`config.mk`:
```
export PLATFORM = ihp-sg13g2
export DESIGN_NAME = multicycle_control
export DESIGN_NICKNAME = d
export VERILOG_FILES = /design/src/rtl/multicycle_control.sv
export SDC_FILE = /design/constraint.sdc
export NUM_CORES = 1
export LEC_CHECK = 0
export BUFFER_PORTS_ARGS = -buffer_cell sg13g2_buf_2
export CORE_UTILIZATION = 53
export DETAILED_ROUTE_END_ITERATION = 8
export PLACE_DENSITY = 0.86
export REMOVE_ABC_BUFFERS = 1
export SYNTH_ARGS = -nofsm -noshare
export SYNTH_HDL_FRONTEND = slang
export SYNTH_SLANG_ARGS = --single-unit
```
`constraint.sdc`:
```
create_clock -name clk -period 1.3 [get_ports clk]
set_input_delay 0.26 -clock clk [delete_from_list [all_inputs] [get_ports clk]]
set_output_delay 0.26 -clock clk [all_outputs]
set_load 0.1 [all_outputs]
```
`src/rtl/multicycle_control.sv`:
```
`default_nettype none
// ============================================================================
// Module      : multicycle_control
// Description : Main control FSM for the multi-cycle datapath. It sequences
//               each instruction through fetch / decode / execute / memory /
//               write-back, and drives the datapath enables and mux selects.
//               It stalls on the memory ready handshake.
// Revision    : 1.0 - initial release
// ============================================================================
module multicycle_control (
  input  logic       clk,
  input  logic       rst_n,
  input  logic [5:0] opcode,
  input  logic       mem_ready,
  output logic       pc_write,
  output logic       pc_write_cond,
  output logic       i_or_d,
  output logic       mem_read,
  output logic       mem_write,
  output logic       ir_write,
  output logic       reg_write,
  output logic       reg_dst,
  output logic       mem_to_reg,
  output logic       alu_src_a,
  output logic [1:0] alu_src_b,
  output logic [1:0] alu_op,
  output logic [1:0] alu_funct_src,
  output logic [1:0] pc_source,
  output logic       instr_done,
  output logic       illegal,
  output logic [3:0] state
);

  typedef enum logic [3:0] {
    S_IDLE      = 4'd0,
    S_FETCH     = 4'd1,
    S_DECODE    = 4'd2,
    S_MEM_ADDR  = 4'd3,
    S_MEM_READ  = 4'd4,
    S_MEM_WB    = 4'd5,
    S_MEM_WRITE = 4'd6,
    S_R_EXEC    = 4'd7,
    S_ALU_WB    = 4'd8,
    S_I_EXEC    = 4'd9,
    S_BRANCH    = 4'd10,
    S_JUMP      = 4'd11,
    S_ILLEGAL   = 4'd12
  } state_t;

  localparam logic [5:0] C_OP_RTYPE = 6'b000000;
  localparam logic [5:0] C_OP_LW    = 6'b100011;
  localparam logic [5:0] C_OP_SW    = 6'b101011;
  localparam logic [5:0] C_OP_ADDI  = 6'b001000;
  localparam logic [5:0] C_OP_SLTI  = 6'b001010;
  localparam logic [5:0] C_OP_ANDI  = 6'b001100;
  localparam logic [5:0] C_OP_ORI   = 6'b001101;
  localparam logic [5:0] C_OP_XORI  = 6'b001110;
  localparam logic [5:0] C_OP_BEQ   = 6'b000100;
  localparam logic [5:0] C_OP_J     = 6'b000010;

  // Moore control word; registered so outputs come straight from flops
  typedef struct packed {
    logic       pc_write;
    logic       pc_write_cond;
    logic       i_or_d;
    logic       mem_read;
    logic       mem_write;
    logic       reg_write;
    logic       reg_dst;
    logic       mem_to_reg;
    logic       alu_src_a;
    logic [1:0] alu_src_b;
    logic [1:0] alu_op;
    logic [1:0] alu_funct_src;
    logic [1:0] pc_source;
    logic       instr_done;
    logic       illegal;
  } ctrl_t;

  state_t state_q, state_d;
  ctrl_t  ctrl_q, ctrl_d;
  logic   w_fetch_ack;
  logic   w_store_ack;

  // Next-state logic: dispatch in DECODE, hold memory states until ready
  always_comb begin
    state_d = state_q;
    case (state_q)
      S_IDLE:      state_d = S_FETCH;
      S_FETCH:     if (mem_ready) state_d = S_DECODE;
      S_DECODE: begin
        case (opcode)
          C_OP_RTYPE:                                    state_d = S_R_EXEC;
          C_OP_LW, C_OP_SW:                              state_d = S_MEM_ADDR;
          C_OP_ADDI, C_OP_SLTI, C_OP_ANDI,
          C_OP_ORI, C_OP_XORI:                           state_d = S_I_EXEC;
          C_OP_BEQ:                                      state_d = S_BRANCH;
          C_OP_J:                                        state_d = S_JUMP;
          default:                                       state_d = S_ILLEGAL;
        endcase
      end
      S_MEM_ADDR:  state_d = (opcode == C_OP_LW) ? S_MEM_READ : S_MEM_WRITE;
      S_MEM_READ:  if (mem_ready) state_d = S_MEM_WB;
      S_MEM_WB:    state_d = S_FETCH;
      S_MEM_WRITE: if (mem_ready) state_d = S_FETCH;
      S_R_EXEC:    state_d = S_ALU_WB;
      S_I_EXEC:    state_d = S_ALU_WB;
      S_ALU_WB:    state_d = S_FETCH;
      S_BRANCH:    state_d = S_FETCH;
      S_JUMP:      state_d = S_FETCH;
      S_ILLEGAL:   state_d = S_ILLEGAL;
      default:     state_d = S_IDLE;
    endcase
  end

  // Control word for the state being entered; opcode is already stable here
  always_comb begin
    ctrl_d = '0;
    case (state_d)
      S_FETCH: begin
        ctrl_d.mem_read  = 1'b1;
        ctrl_d.alu_src_b = 2'b01;
      end
      S_DECODE: begin
        ctrl_d.alu_src_b = 2'b11;
      end
      S_MEM_ADDR: begin
        ctrl_d.alu_src_a = 1'b1;
        ctrl_d.alu_src_b = 2'b10;
      end
      S_MEM_READ: begin
        ctrl_d.mem_read = 1'b1;
        ctrl_d.i_or_d   = 1'b1;
      end
      S_MEM_WB: begin
        ctrl_d.reg_write  = 1'b1;
        ctrl_d.mem_to_reg = 1'b1;
        ctrl_d.instr_done = 1'b1;
      end
      S_MEM_WRITE: begin
        ctrl_d.mem_write = 1'b1;
        ctrl_d.i_or_d    = 1'b1;
      end
      S_R_EXEC: begin
        ctrl_d.alu_src_a = 1'b1;
        ctrl_d.alu_op    = 2'b10;
      end
      S_I_EXEC: begin
        ctrl_d.alu_src_a     = 1'b1;
        ctrl_d.alu_src_b     = 2'b10;
        ctrl_d.alu_funct_src = 2'b01;
        case (opcode)
          C_OP_ADDI: ctrl_d.alu_op = 2'b00;
          C_OP_SLTI: ctrl_d.alu_op = 2'b01;
          default:   ctrl_d.alu_op = 2'b11;
        endcase
      end
      S_ALU_WB: begin
        ctrl_d.reg_write  = 1'b1;
        ctrl_d.reg_dst    = (opcode == C_OP_RTYPE);
        ctrl_d.instr_done = 1'b1;
      end
      S_BRANCH: begin
        ctrl_d.alu_src_a     = 1'b1;
        ctrl_d.alu_op        = 2'b10;
        ctrl_d.alu_funct_src = 2'b10;
        ctrl_d.pc_write_cond = 1'b1;
        ctrl_d.pc_source     = 2'b01;
        ctrl_d.instr_done    = 1'b1;
      end
      S_JUMP: begin
        ctrl_d.pc_write   = 1'b1;
        ctrl_d.pc_source  = 2'b10;
        ctrl_d.instr_done = 1'b1;
      end
      S_ILLEGAL: begin
        ctrl_d.illegal = 1'b1;
      end
      default: ctrl_d = '0;
    endcase
  end

  // State and registered control word; reset clears everything at once
  always_ff @(posedge clk or negedge rst_n) begin
    if (!rst_n) begin
      state_q <= S_IDLE;
      ctrl_q  <= '0;
    end else begin
      state_q <= state_d;
      ctrl_q  <= ctrl_d;
    end
  end

  // Handshake-qualified strobes; IDLE during reset keeps them low
  assign w_fetch_ack = (state_q == S_FETCH) && mem_ready;
  assign w_store_ack = (state_q == S_MEM_WRITE) && mem_ready;

  assign pc_write      = ctrl_q.pc_write | w_fetch_ack;
  assign ir_write      = w_fetch_ack;
  assign instr_done    = ctrl_q.instr_done | w_store_ack;
  assign pc_write_cond = ctrl_q.pc_write_cond;
  assign i_or_d        = ctrl_q.i_or_d;
  assign mem_read      = ctrl_q.mem_read;
  assign mem_write     = ctrl_q.mem_write;
  assign reg_write     = ctrl_q.reg_write;
  assign reg_dst       = ctrl_q.reg_dst;
  assign mem_to_reg    = ctrl_q.mem_to_reg;
  assign alu_src_a     = ctrl_q.alu_src_a;
  assign alu_src_b     = ctrl_q.alu_src_b;
  assign alu_op        = ctrl_q.alu_op;
  assign alu_funct_src = ctrl_q.alu_funct_src;
  assign pc_source     = ctrl_q.pc_source;
  assign illegal       = ctrl_q.illegal;
  assign state         = state_q;

endmodule
`default_nettype wire

```
Yosys cells after proc, flatten, opt, wreduce, memory -nomap -nowiden
Cells that the tools add are included.

Register bits after elaboration: 23. Output and inout port bits: 24.

Equal/unequal tests: 33. Muxes and demuxes: 22. Bitwise gates (word level): 2. Reduce and logical (&&, ||, !) cells: 15.

Operator list (count): $eq A4 B4 Y1 const B (10); $eq A4 B3 Y1 const B (8); $pmux W4 S8 (1); $eq A6 B4 Y1 const B (5); $pmux W4 S5 (1); $eq A4 B2 Y1 const B (4); $pmux W2 S2 (4); $reduce_or A2 Y1 (7); $eq A6 B6 Y1 const B (2); $mux W4 (3); $mux W1 (11); $reduce_or A5 Y1 (2); $eq A4 B1 Y1 const B (2); $reduce_or A4 Y1 (2); $eq A6 B2 Y1 const B (1); $eq A6 B3 Y1 const B (1); $logic_not A6 Y1 (1); $pmux W2 S3 (1); $logic_not A4 Y1 (1); $logic_and A1 B1 Y1 (2); $mux W2 (1); $or A1 B1 Y1 (2).

Logic depth before layout (Yosys ltp)
Gate-level depths: netlist (run 1).

Depth after elaboration: 7. Gate-level depth with buffers: 10. Gate-level depth less buffers: 8.

Least setup slack after synthesis (run 1)
OpenSTA, ideal clock, no wires.

Path type: register to register. From: reg state_q[0], in the netlist state[0]. To: reg ctrl_q, in the netlist alu_op[1]. Library setup time: 0.122 ns. Arrival time: 1.753 ns. Path slack: -0.575 ns. Stages on the path, launching flop included: 11. Buffers on the path: 2. Cells stage by stage: dfrbpq_1 buf_4 nor2b_1 nand3_1 inv_1 a221oi_1 and2_1 buf_8 inv_8 nand4_1 nand3_1.

RTL lines: start, declared (RTL line 80) `state_t state_q, state_d;`; start signal, assigned (RTL line 189) `state_q <= state_d;`; end signal, assigned (RTL line 190) `ctrl_q <= ctrl_d;`; end, declared (RTL line 81) `ctrl_t ctrl_q, ctrl_d;`.

==> results of run 1 <==
[cell usage after synthesis]
| cell type | n | area (um2) |
|---|---|---|
| nand4_1 | 3 | 32.66 |
| nor2b_2 | 2 | 25.40 |
| a221oi_1 | 3 | 43.55 |
| buf_2 | 3 | 27.22 |
| a22oi_1 | 3 | 32.55 |
| inv_1 | 9 | 48.99 |
| dfrbpq_1 | 20 | 979.8 |
| buf_1 | 8 | 58.06 |
| buf_4 | 2 | 29.03 |
| nand3b_1 | 1 | 12.70 |
| or4_1 | 1 | 14.52 |
| nand2b_1 | 10 | 90.72 |
| a21oi_1 | 6 | 54.43 |
| and2_1 | 3 | 27.22 |
| nor4_1 | 1 | 10.89 |
| nand3_1 | 6 | 54.43 |
| buf_8 | 2 | 47.17 |
| o21ai_1 | 12 | 108.9 |
| nor2_1 | 11 | 79.83 |
| xnor2_1 | 2 | 29.03 |
| nor3_1 | 5 | 45.36 |
| inv_8 | 1 | 18.14 |
| or3_1 | 3 | 38.10 |
| nand2_1 | 8 | 58.06 |
| and3_1 | 1 | 12.70 |
| nor2b_1 | 5 | 45.36 |
| a21o_1 | 2 | 25.40 |
| or2_1 | 6 | 54.43 |
[timing repair]
action                                 4_1_cts  5_1_grt
hold buffers                                 0        0
setup endpoints to repair                    4       14
resized for setup                            5       21
endpoints found under the hold margin        0        0
pin swaps                                    2        7
setup buffers                                1        7
[final cells by class]
type | count | area (um2) | share of cell area [%]
Sequential cell | 20 | 987.0 | 35.93
Multi-Input combinational cell | 94 | 936.2 | 34.08
Timing Repair Buffer | 71 | 707.6 | 25.76
Inverter | 10 | 70.76 | 2.576
Clock buffer | 5 | 45.36 | 1.651
[critical path: stages (launching register included)]
cell and delay (ns):
dfrbpq_2 0.23, buf_1 0.10, buf_1 0.08, a221oi_1 0.07
or3_1 0.17, a221oi_1 0.17, buf_2 0.13, nand3b_1 0.12
nand3_1 0.07
[worst max path at each step]
stage	from	to	slack (ns)	cells after the start
after global routing	state[2]	alu_op[1]	-0.06	8
after floorplan	state[0]	alu_src_b[1]	-0.53	7
after global placement	opcode[1]	alu_src_a	-0.04	8
final	state[3]	alu_op[1]	0.04	8
after detailed placement	opcode[1]	alu_src_a	-0.11	8
after CTS	state[0]	pc_write	0.009	5
[kinds of logic (layout without fill, tap and decap cells)]
group | count (synthesis) | in the layout
AND/OR/NAND/NOR | 66 | 66
AO/OA/AOI/OAI | 26 | 26
buffers and inverters | 25 | 86
flip-flops | 20 | 20
XOR/XNOR | 2 | 2
[layer usage]
layer | part of all wire, % | up-vias | routed length, um | global-route usage (%)
Metal3 | 35 | 59 | 1641 | 8.859
Metal1 | - | 601 | - | -
Metal2 | 57 | 533 | 2645 | 20.53
Metal5 | 0 | - | 0 | 0
Metal4 | 8.0 | 0 | 375 | 0
[placed cells by master, fill, tap and decap left out, types with 3 or more instances in the layout]
cell type / count
nor2b_2: 3
a22oi_1: 3
nor2b_1: 4
o21ai_1: 12
nor2_1: 8
or3_1: 3
nand3_1: 6
dfrbpq_2: 4
nand2_1: 8
buf_1: 29
nor2_2: 3
a221oi_1: 3
buf_2: 42
nor3_1: 3
nand4_1: 3
nand2b_1: 9
a21oi_1: 6
buf_8: 3
or2_1: 6
dfrbpq_1: 16
inv_1: 7
[power groups by stage]
stage          Clock, mW  Combinational (mW)  Sequential [mW]
2_1_floorplan          0               0.672             1.84
6_report           0.194                2.04             1.20
4_1_cts            0.201                1.89             1.19
3_5_place_dp           0                1.85             1.20
5_1_grt            0.221                2.17             1.21
3_3_place_gp           0                1.81             1.20
[per-stage QoR]
stage | hold WS, ns | utilization [%] | setup TNS, ns | area (um2) | std cells
2_1_floorplan | 0.3411 | - | -5.495 | 1943 | 124
3_3_place_gp | 0.3595 | 67.40 | -0.1158 | 2544 | 187
3_5_place_dp | 0.3515 | 67.40 | -0.5040 | 2544 | 187
4_1_cts | 0.2700 | 69.38 | 0 | 2618 | 193
5_1_grt | 0.2589 | 72.79 | -0.2546 | 2747 | 200
6_report | 0.2786 | 72.79 | 0 | 2747 | 200
==> metrics.yaml, run 1 <==
route:
  detail_route.first_pass.iterations: 4
  remaining_drc_errors: 0
  vias: 1193
  number_of_nets_with_antenna_violations_after_routing: 0
  postRouteWirelength_um: 4662
  vias_per_cell: 5.965
  initialDrtViolationCount: 156
  wl_per_cell_um: 23.31
worst_setup_path:
  critical_path_class: "reg -> reg"
  worstSetupStartpointType: "flip-flop"
  worstPathRequired_ns: 1.37
  worstSetupEndpointType: "flip-flop"
  timing.reg2reg.worst_path_depth: 8
  timing.critical_path.arrival_ns: 1.33
  r2r-start: "state[3]"
  critical_path.max_fanout: 4
  worst_r2r_endpoint: "alu_op[1]"
  ff2ff_setup_slack_ns: 0.04
logic_synthesis:
  synth_area_mm2: 0.002105
  seq_area_frac_synth_pct: 46.55
  area_fraction_in_compound_gates_after_synthesis_pct: 12.58
  syn_warnings: 1
  synth_comb_area_leader: "simple AND/OR/NAND/NOR gates"
  post_synth_xor_area_fraction_pct: 1.379
  postSynthAreaPerCell_um2: 15.14
  synth-simple-area-share_pct: 28.62
  count_of_distinct_cell_types_in_the_synthesized_netlist: 28
  synth.ff_latch_count: 20
  synthesis.instances: 139
  synth.area.mux_share_pct: 0
clock_tree:
  numClockSinks: 20
  clk_latency_ns: 0.19
  clock_tree_from_tritoncts: "done"
  clock_tree.root_cell: "buf_2"
  cts-htree-levels: 2
  cts_max_path_buffers: 2
  clk_pin_slew_worst_paths_ns: 0.06
  cts_made_buffers: 5
floorplanning:
  pin_count: 33
  std_cell_rows: 16
  floorplan.die.height_um: 98.02
  design.die.area_mm2: 0.009607
  initial_core_util_pct: 55.77
  well_tap_count: 0
  core_region_area_mm2: 0.003774
  chipWidth_um: 98.02
placed_design:
  post-place-ws_ns: -0.1145
  place.detailed.hpwl_um: 3529
  place.port_buffers: 32
  globalplace.congestion: 0.5075
sta:
  skew_ns: 0.008315
  final-setup-viol-count: 0
  timing.final.max_slew_violations: 0
  worst_max_slew_pin_slew_ns: 0.2217
  rsz_0062_raised_after_global_routing: "true"
  hold_viol_final: 0
  pins_over_their_fanout_limit: 0
  final_period_minus_worst_setup_slack_ns: 1.260
  max_slew_margin_pct: 91.16
  max_freq_ghz: 0.7936
  fin_ws_ns: 0.03988
  final_cycle_utilization_of_the_critical_path_pct: 96.93
pwr:
  power_leakage_nw: 85.58
  vdd_ir_drop_max_mv: 7.254
  sw_frac_of_total_pct: 45.59
  power.net_switching_mw: 1.568
  power_frac_seq_pct: 34.9
  p_clk_share_pct: 5.6
  combinationalPowerShare_pct: 59.5
  cellInternalPower_mw: 1.871
  p_per_cell_area_mw_per_mm2: 1252
  fin_total_pwr_mw: 3.439
global_routing:
  initial_antenna_violation_count: 0
  wire_length_of_the_first_global_routing_pass_um: 7178
  via_count_of_the_first_global_routing_pass: 1128
  overflow_after_grt: 0
  pin_count_of_the_biggest_net_entering_global_routing: 9
  globalRouteTotalUtil_pct: 6.945
cells_and_area:
  drive_above_1_share_pct: 33.00
  net_count_reported_at_finish: 211
  area.growth.synth_to_final_pct: 30.52
  n_fill_cell: 176
  antenna_diode_instance_count: 0
  largest_register_ff_count: 4
min_path:
  hp-class: "in -> async"
run_status:
  outcome: "finished, final reports clean"
run:
  maxCapViolations: 0
(Power assumes the default switching activity.)
==> inputs of run 2 (changes only) <==
--- a/config.mk
+++ b/config.mk
@@ -5,10 +5,12 @@
 export SDC_FILE = /design/constraint.sdc
 export NUM_CORES = 1
 export LEC_CHECK = 0
+export ABC_AREA = 1
 export BUFFER_PORTS_ARGS = -buffer_cell sg13g2_buf_2
-export CORE_UTILIZATION = 53
+export CORE_MARGIN = 17
+export CORE_UTILIZATION = 52
 export DETAILED_ROUTE_END_ITERATION = 8
-export PLACE_DENSITY = 0.86
+export PLACE_DENSITY = 0.85
 export REMOVE_ABC_BUFFERS = 1
 export SYNTH_ARGS = -nofsm -noshare
 export SYNTH_HDL_FRONTEND = slang
==> metrics.yaml, run 2 <==
global_routing:
  initial_antenna_violation_count: 0  # unchanged
  overflow_after_grt: 0  # unchanged
  wire_length_of_the_first_global_routing_pass_um: 5796  # -19%
  globalRouteTotalUtil_pct: 5.822  # -1.1 points
  pin_count_of_the_biggest_net_entering_global_routing: 9  # unchanged
  via_count_of_the_first_global_routing_pass: 910  # -19%
  globalRoute.busiestLayer: "Metal2"
  global_route.usage.metal2_pct: 17.50  # -3.0 points
  grt_use_metal4_pct: 0  # unchanged
  grt_util_metal3_pct: 7.253  # -1.6 points
worst_setup_path:
  critical_path.max_fanout: 5  # +1
  worst-path-buf-inv: 3  # unchanged
  critical_path.cell_chain: "inv_1, nor3_2, nand2b_2, inv_1, buf_4"
  worstSetupStartpointType: "flip-flop"
  timing.critical_path.slowest_stage_cell: "dfrbpq_1"
  worstSetupEndpointType: "output pin"
  worstPathRequired_ns: 1.04  # -0.33 ns
  critical_path_class: "reg -> out"
  timing.critical_path.arrival_ns: 0.97  # -0.36 ns
  cell_type_group_with_the_largest_total_delay_on_the_critical_path: "buffers and inverters"
  maximum_cell_stage_delay_along_the_critical_path_ns: 0.24  # about the same
  critical_path.most_common_cell: "inv_1"
cells_and_area:
  net_count_reported_at_finish: 193  # -8.5%
  seqCellArea_um2: 983.4  # -0.37%
  largest_register_ff_count: 4  # unchanged
  antenna_diode_instance_count: 0  # unchanged
  final_cell_mix: "38 x nand2_1, 34 x buf_2, 19 x nor2_1"
  n_fill_cell: 208  # +18%
  utilization_pct: 63.91  # -8.9 points
  most_frequent_standard_cell_in_the_layout_excluding_fill_and_tap_cells: "nand2_1"
  drive_above_1_share_pct: 34.62  # +1.6 points
  area.growth.synth_to_final_pct: 17.87
  multi_input_area_um2: 899.9  # -3.9%
route:
  vias_per_cell: 5.330  # -11%
  vias: 970  # -19%
  remaining_drc_errors: 0  # unchanged
  wl_per_cell_um: 20.59  # -12%
  detail_route.first_pass.iterations: 4  # unchanged
  postRouteWirelength_um: 3748  # -20%
  number_of_nets_with_antenna_violations_after_routing: 0  # unchanged
  initialDrtViolationCount: 52  # -67%
logic_synthesis:
  count_of_distinct_cell_types_in_the_synthesized_netlist: 20  # -29%
  postSynthAreaPerCell_um2: 13.72  # -9.4%
  synth_top_cells_by_count: "38 x nand2_1, 20 x dfrbpq_1, 20 x nor2_1"
  synth_area_mm2: 0.002030  # -3.5%
  syn_warnings: 1  # unchanged
  share_of_yosys_cell_area_claimed_by_the_top_area_cell_type_pct: 48.26  # +1.7 points
  synth.ff_latch_count: 20  # unchanged
  synth_area_leader_cell: "dfrbpq_1"
  synthTopCellsByArea: "dfrbpq_1 48%, nand2_1 14%, nor2_1 7.1%"
  top_ff_cell_synth: "dfrbpq_1"
  count_leader_synth: "nand2_1"
  seq_area_frac_synth_pct: 48.26  # +1.7 points
  synthesis.instances: 148  # +6.5%
sta:
  fin_ws_ns: 0.06762  # +0.02774 ns
  final_cycle_utilization_of_the_critical_path_pct: 94.80  # -2.1 points
  worst_max_slew_pin_slew_ns: 0.2248  # +0.003077 ns
  sum_neg_setup_slack_ns: 0  # unchanged
  hold_viol_final: 0  # unchanged
  max_slew_margin_pct: 91.04  # -0.12 points
  timing.final.max_slew_violations: 0  # unchanged
  hold_slack_ns: 0.2734  # -0.005155 ns
  final-setup-viol-count: 0  # unchanged
  max_freq_ghz: 0.8114  # +2.3%
  skew_ns: 0.005620  # -0.002695 ns
  final_period_minus_worst_setup_slack_ns: 1.232  # -0.02774 ns
  pins_over_their_fanout_limit: 0  # unchanged
clock_tree:
  numClockSinks: 20  # unchanged
  clk_pin_slew_worst_paths_ns: 0.06  # about the same
  clk_latency_ns: 0.19  # about the same
  clock_tree.root_cell: "buf_2"
  cts-htree-levels: 2  # unchanged
  cts_made_buffers: 5  # unchanged
  clock_tree_from_tritoncts: "done"
  cts_max_path_buffers: 2  # unchanged
run:
  maxCapViolations: 0  # unchanged
placed_design:
  globalplace.congestion: 0.4718  # -7.0%
  place.detailed.hpwl_um: 3082  # -13%
  post-place-ws_ns: 0.01767  # +0.1321 ns
  place.port_buffers: 32  # unchanged
floorplanning:
  core_region_area_mm2: 0.003745  # -0.77%
  floorplan.die.height_um: 96.49  # -1.6%
  well_tap_count: 0  # unchanged
  std_cell_rows: 16  # unchanged
  pin_count: 33  # unchanged
  chipWidth_um: 96.49  # -1.6%
  initial_core_util_pct: 54.22  # -1.6 points
  design.die.area_mm2: 0.009309  # -3.1%
min_path:
  hp-class: "in -> async"
pwr:
  p_per_cell_area_mw_per_mm2: 1201  # -4.0%
  vdd_ir_drop_max_mv: 7.025  # -3.2%
  power_leakage_nw: 96.09  # +12%
run_status:
  outcome: "finished, final reports clean"
==> run 2: changes by cell type after synthesis, moves of 5 or more <==
cell	change
nand2_1	+30
o21ai_1	-11
nor2_2	+8
nor2_1	+9
nand2b_1	-5
or2_1	-5
==> run 2: layout make-up <==
| cell class | count | share of cell area (%) |
|---|---|---|
| clock buffers | 5 | 1.895 |
| inverters | 17 | 4.321 |
| multi-input cells | 103 | 37.60 |
| flip-flops and latches | 20 | 41.09 |
| repair buffers | 37 | 15.09 |
==> run 2: stage by stage <==
| stage | std cells | area [um2] | power (mW) |
|---|---|---|---|
| after floorplan | 140 | 1972 | 2.341 |
| after global placement | 175 | 2284 | 2.604 |
| after detailed placement | 175 | 2284 | 2.638 |
| after CTS | 180 | 2350 | 2.853 |
| after global routing | 182 | 2393 | 3.014 |
| final | 182 | 2393 | 2.875 |
==> run 2: layer usage <==
metal / wire length, um / vias to the layer above
Metal5: 0 / -
Metal4: 164 / 0
Metal3: 1289 / 28
Metal2: 2294 / 413
Metal1: - / 529
==> run 2: path summary, 6_finish.rpt <==
| kind | from | end | slack [ns] | cells after the start |
|---|---|---|---|---|
| setup reg to reg | state[0] | alu_op[1] | 0.11 | 9 |
| max in group asynchronous | rst_n | mem_write | 0.73 | 2 |
| min in group clk | opcode[1] | alu_op[0] | 0.27 | 3 |
| setup / recovery | state[0] | ir_write | 0.07 | 5 |
| hold / removal | rst_n | i_or_d | 0.27 | 1 |
| hold reg to reg | state[1] | mem_to_reg | 0.40 | 3 |
==> run 2: timing repair <==
item / in CTS / in global routing
setup endpoints to repair: 2 / 7
resized for setup: 4 / 5
hold buffers: 0 / 0
setup buffers: 0 / 2
==> run 2: worst reg2reg max path: cells and delay by family, from the launching register on <==
family	cells	stage delay, ns
simple gates	9	0.84
flops	1	0.24
==> run 2: logic make-up after synthesis <==
group / Yosys count / synth area share [%]
flip-flops: 20 / 48.26
AND/OR/NAND/NOR: 98 / 41.29
buffers and inverters: 25 / 7.954
XOR/XNOR: 1 / 0.7149
AO/OA/AOI/OAI: 4 / 1.787
==> run 2: power breakdown <==
part | switching [mW] | internal (mW)
Combinational | 1.15 | 0.350
Clock | 0.122 | 0.0764
Sequential | 0.0643 | 1.11
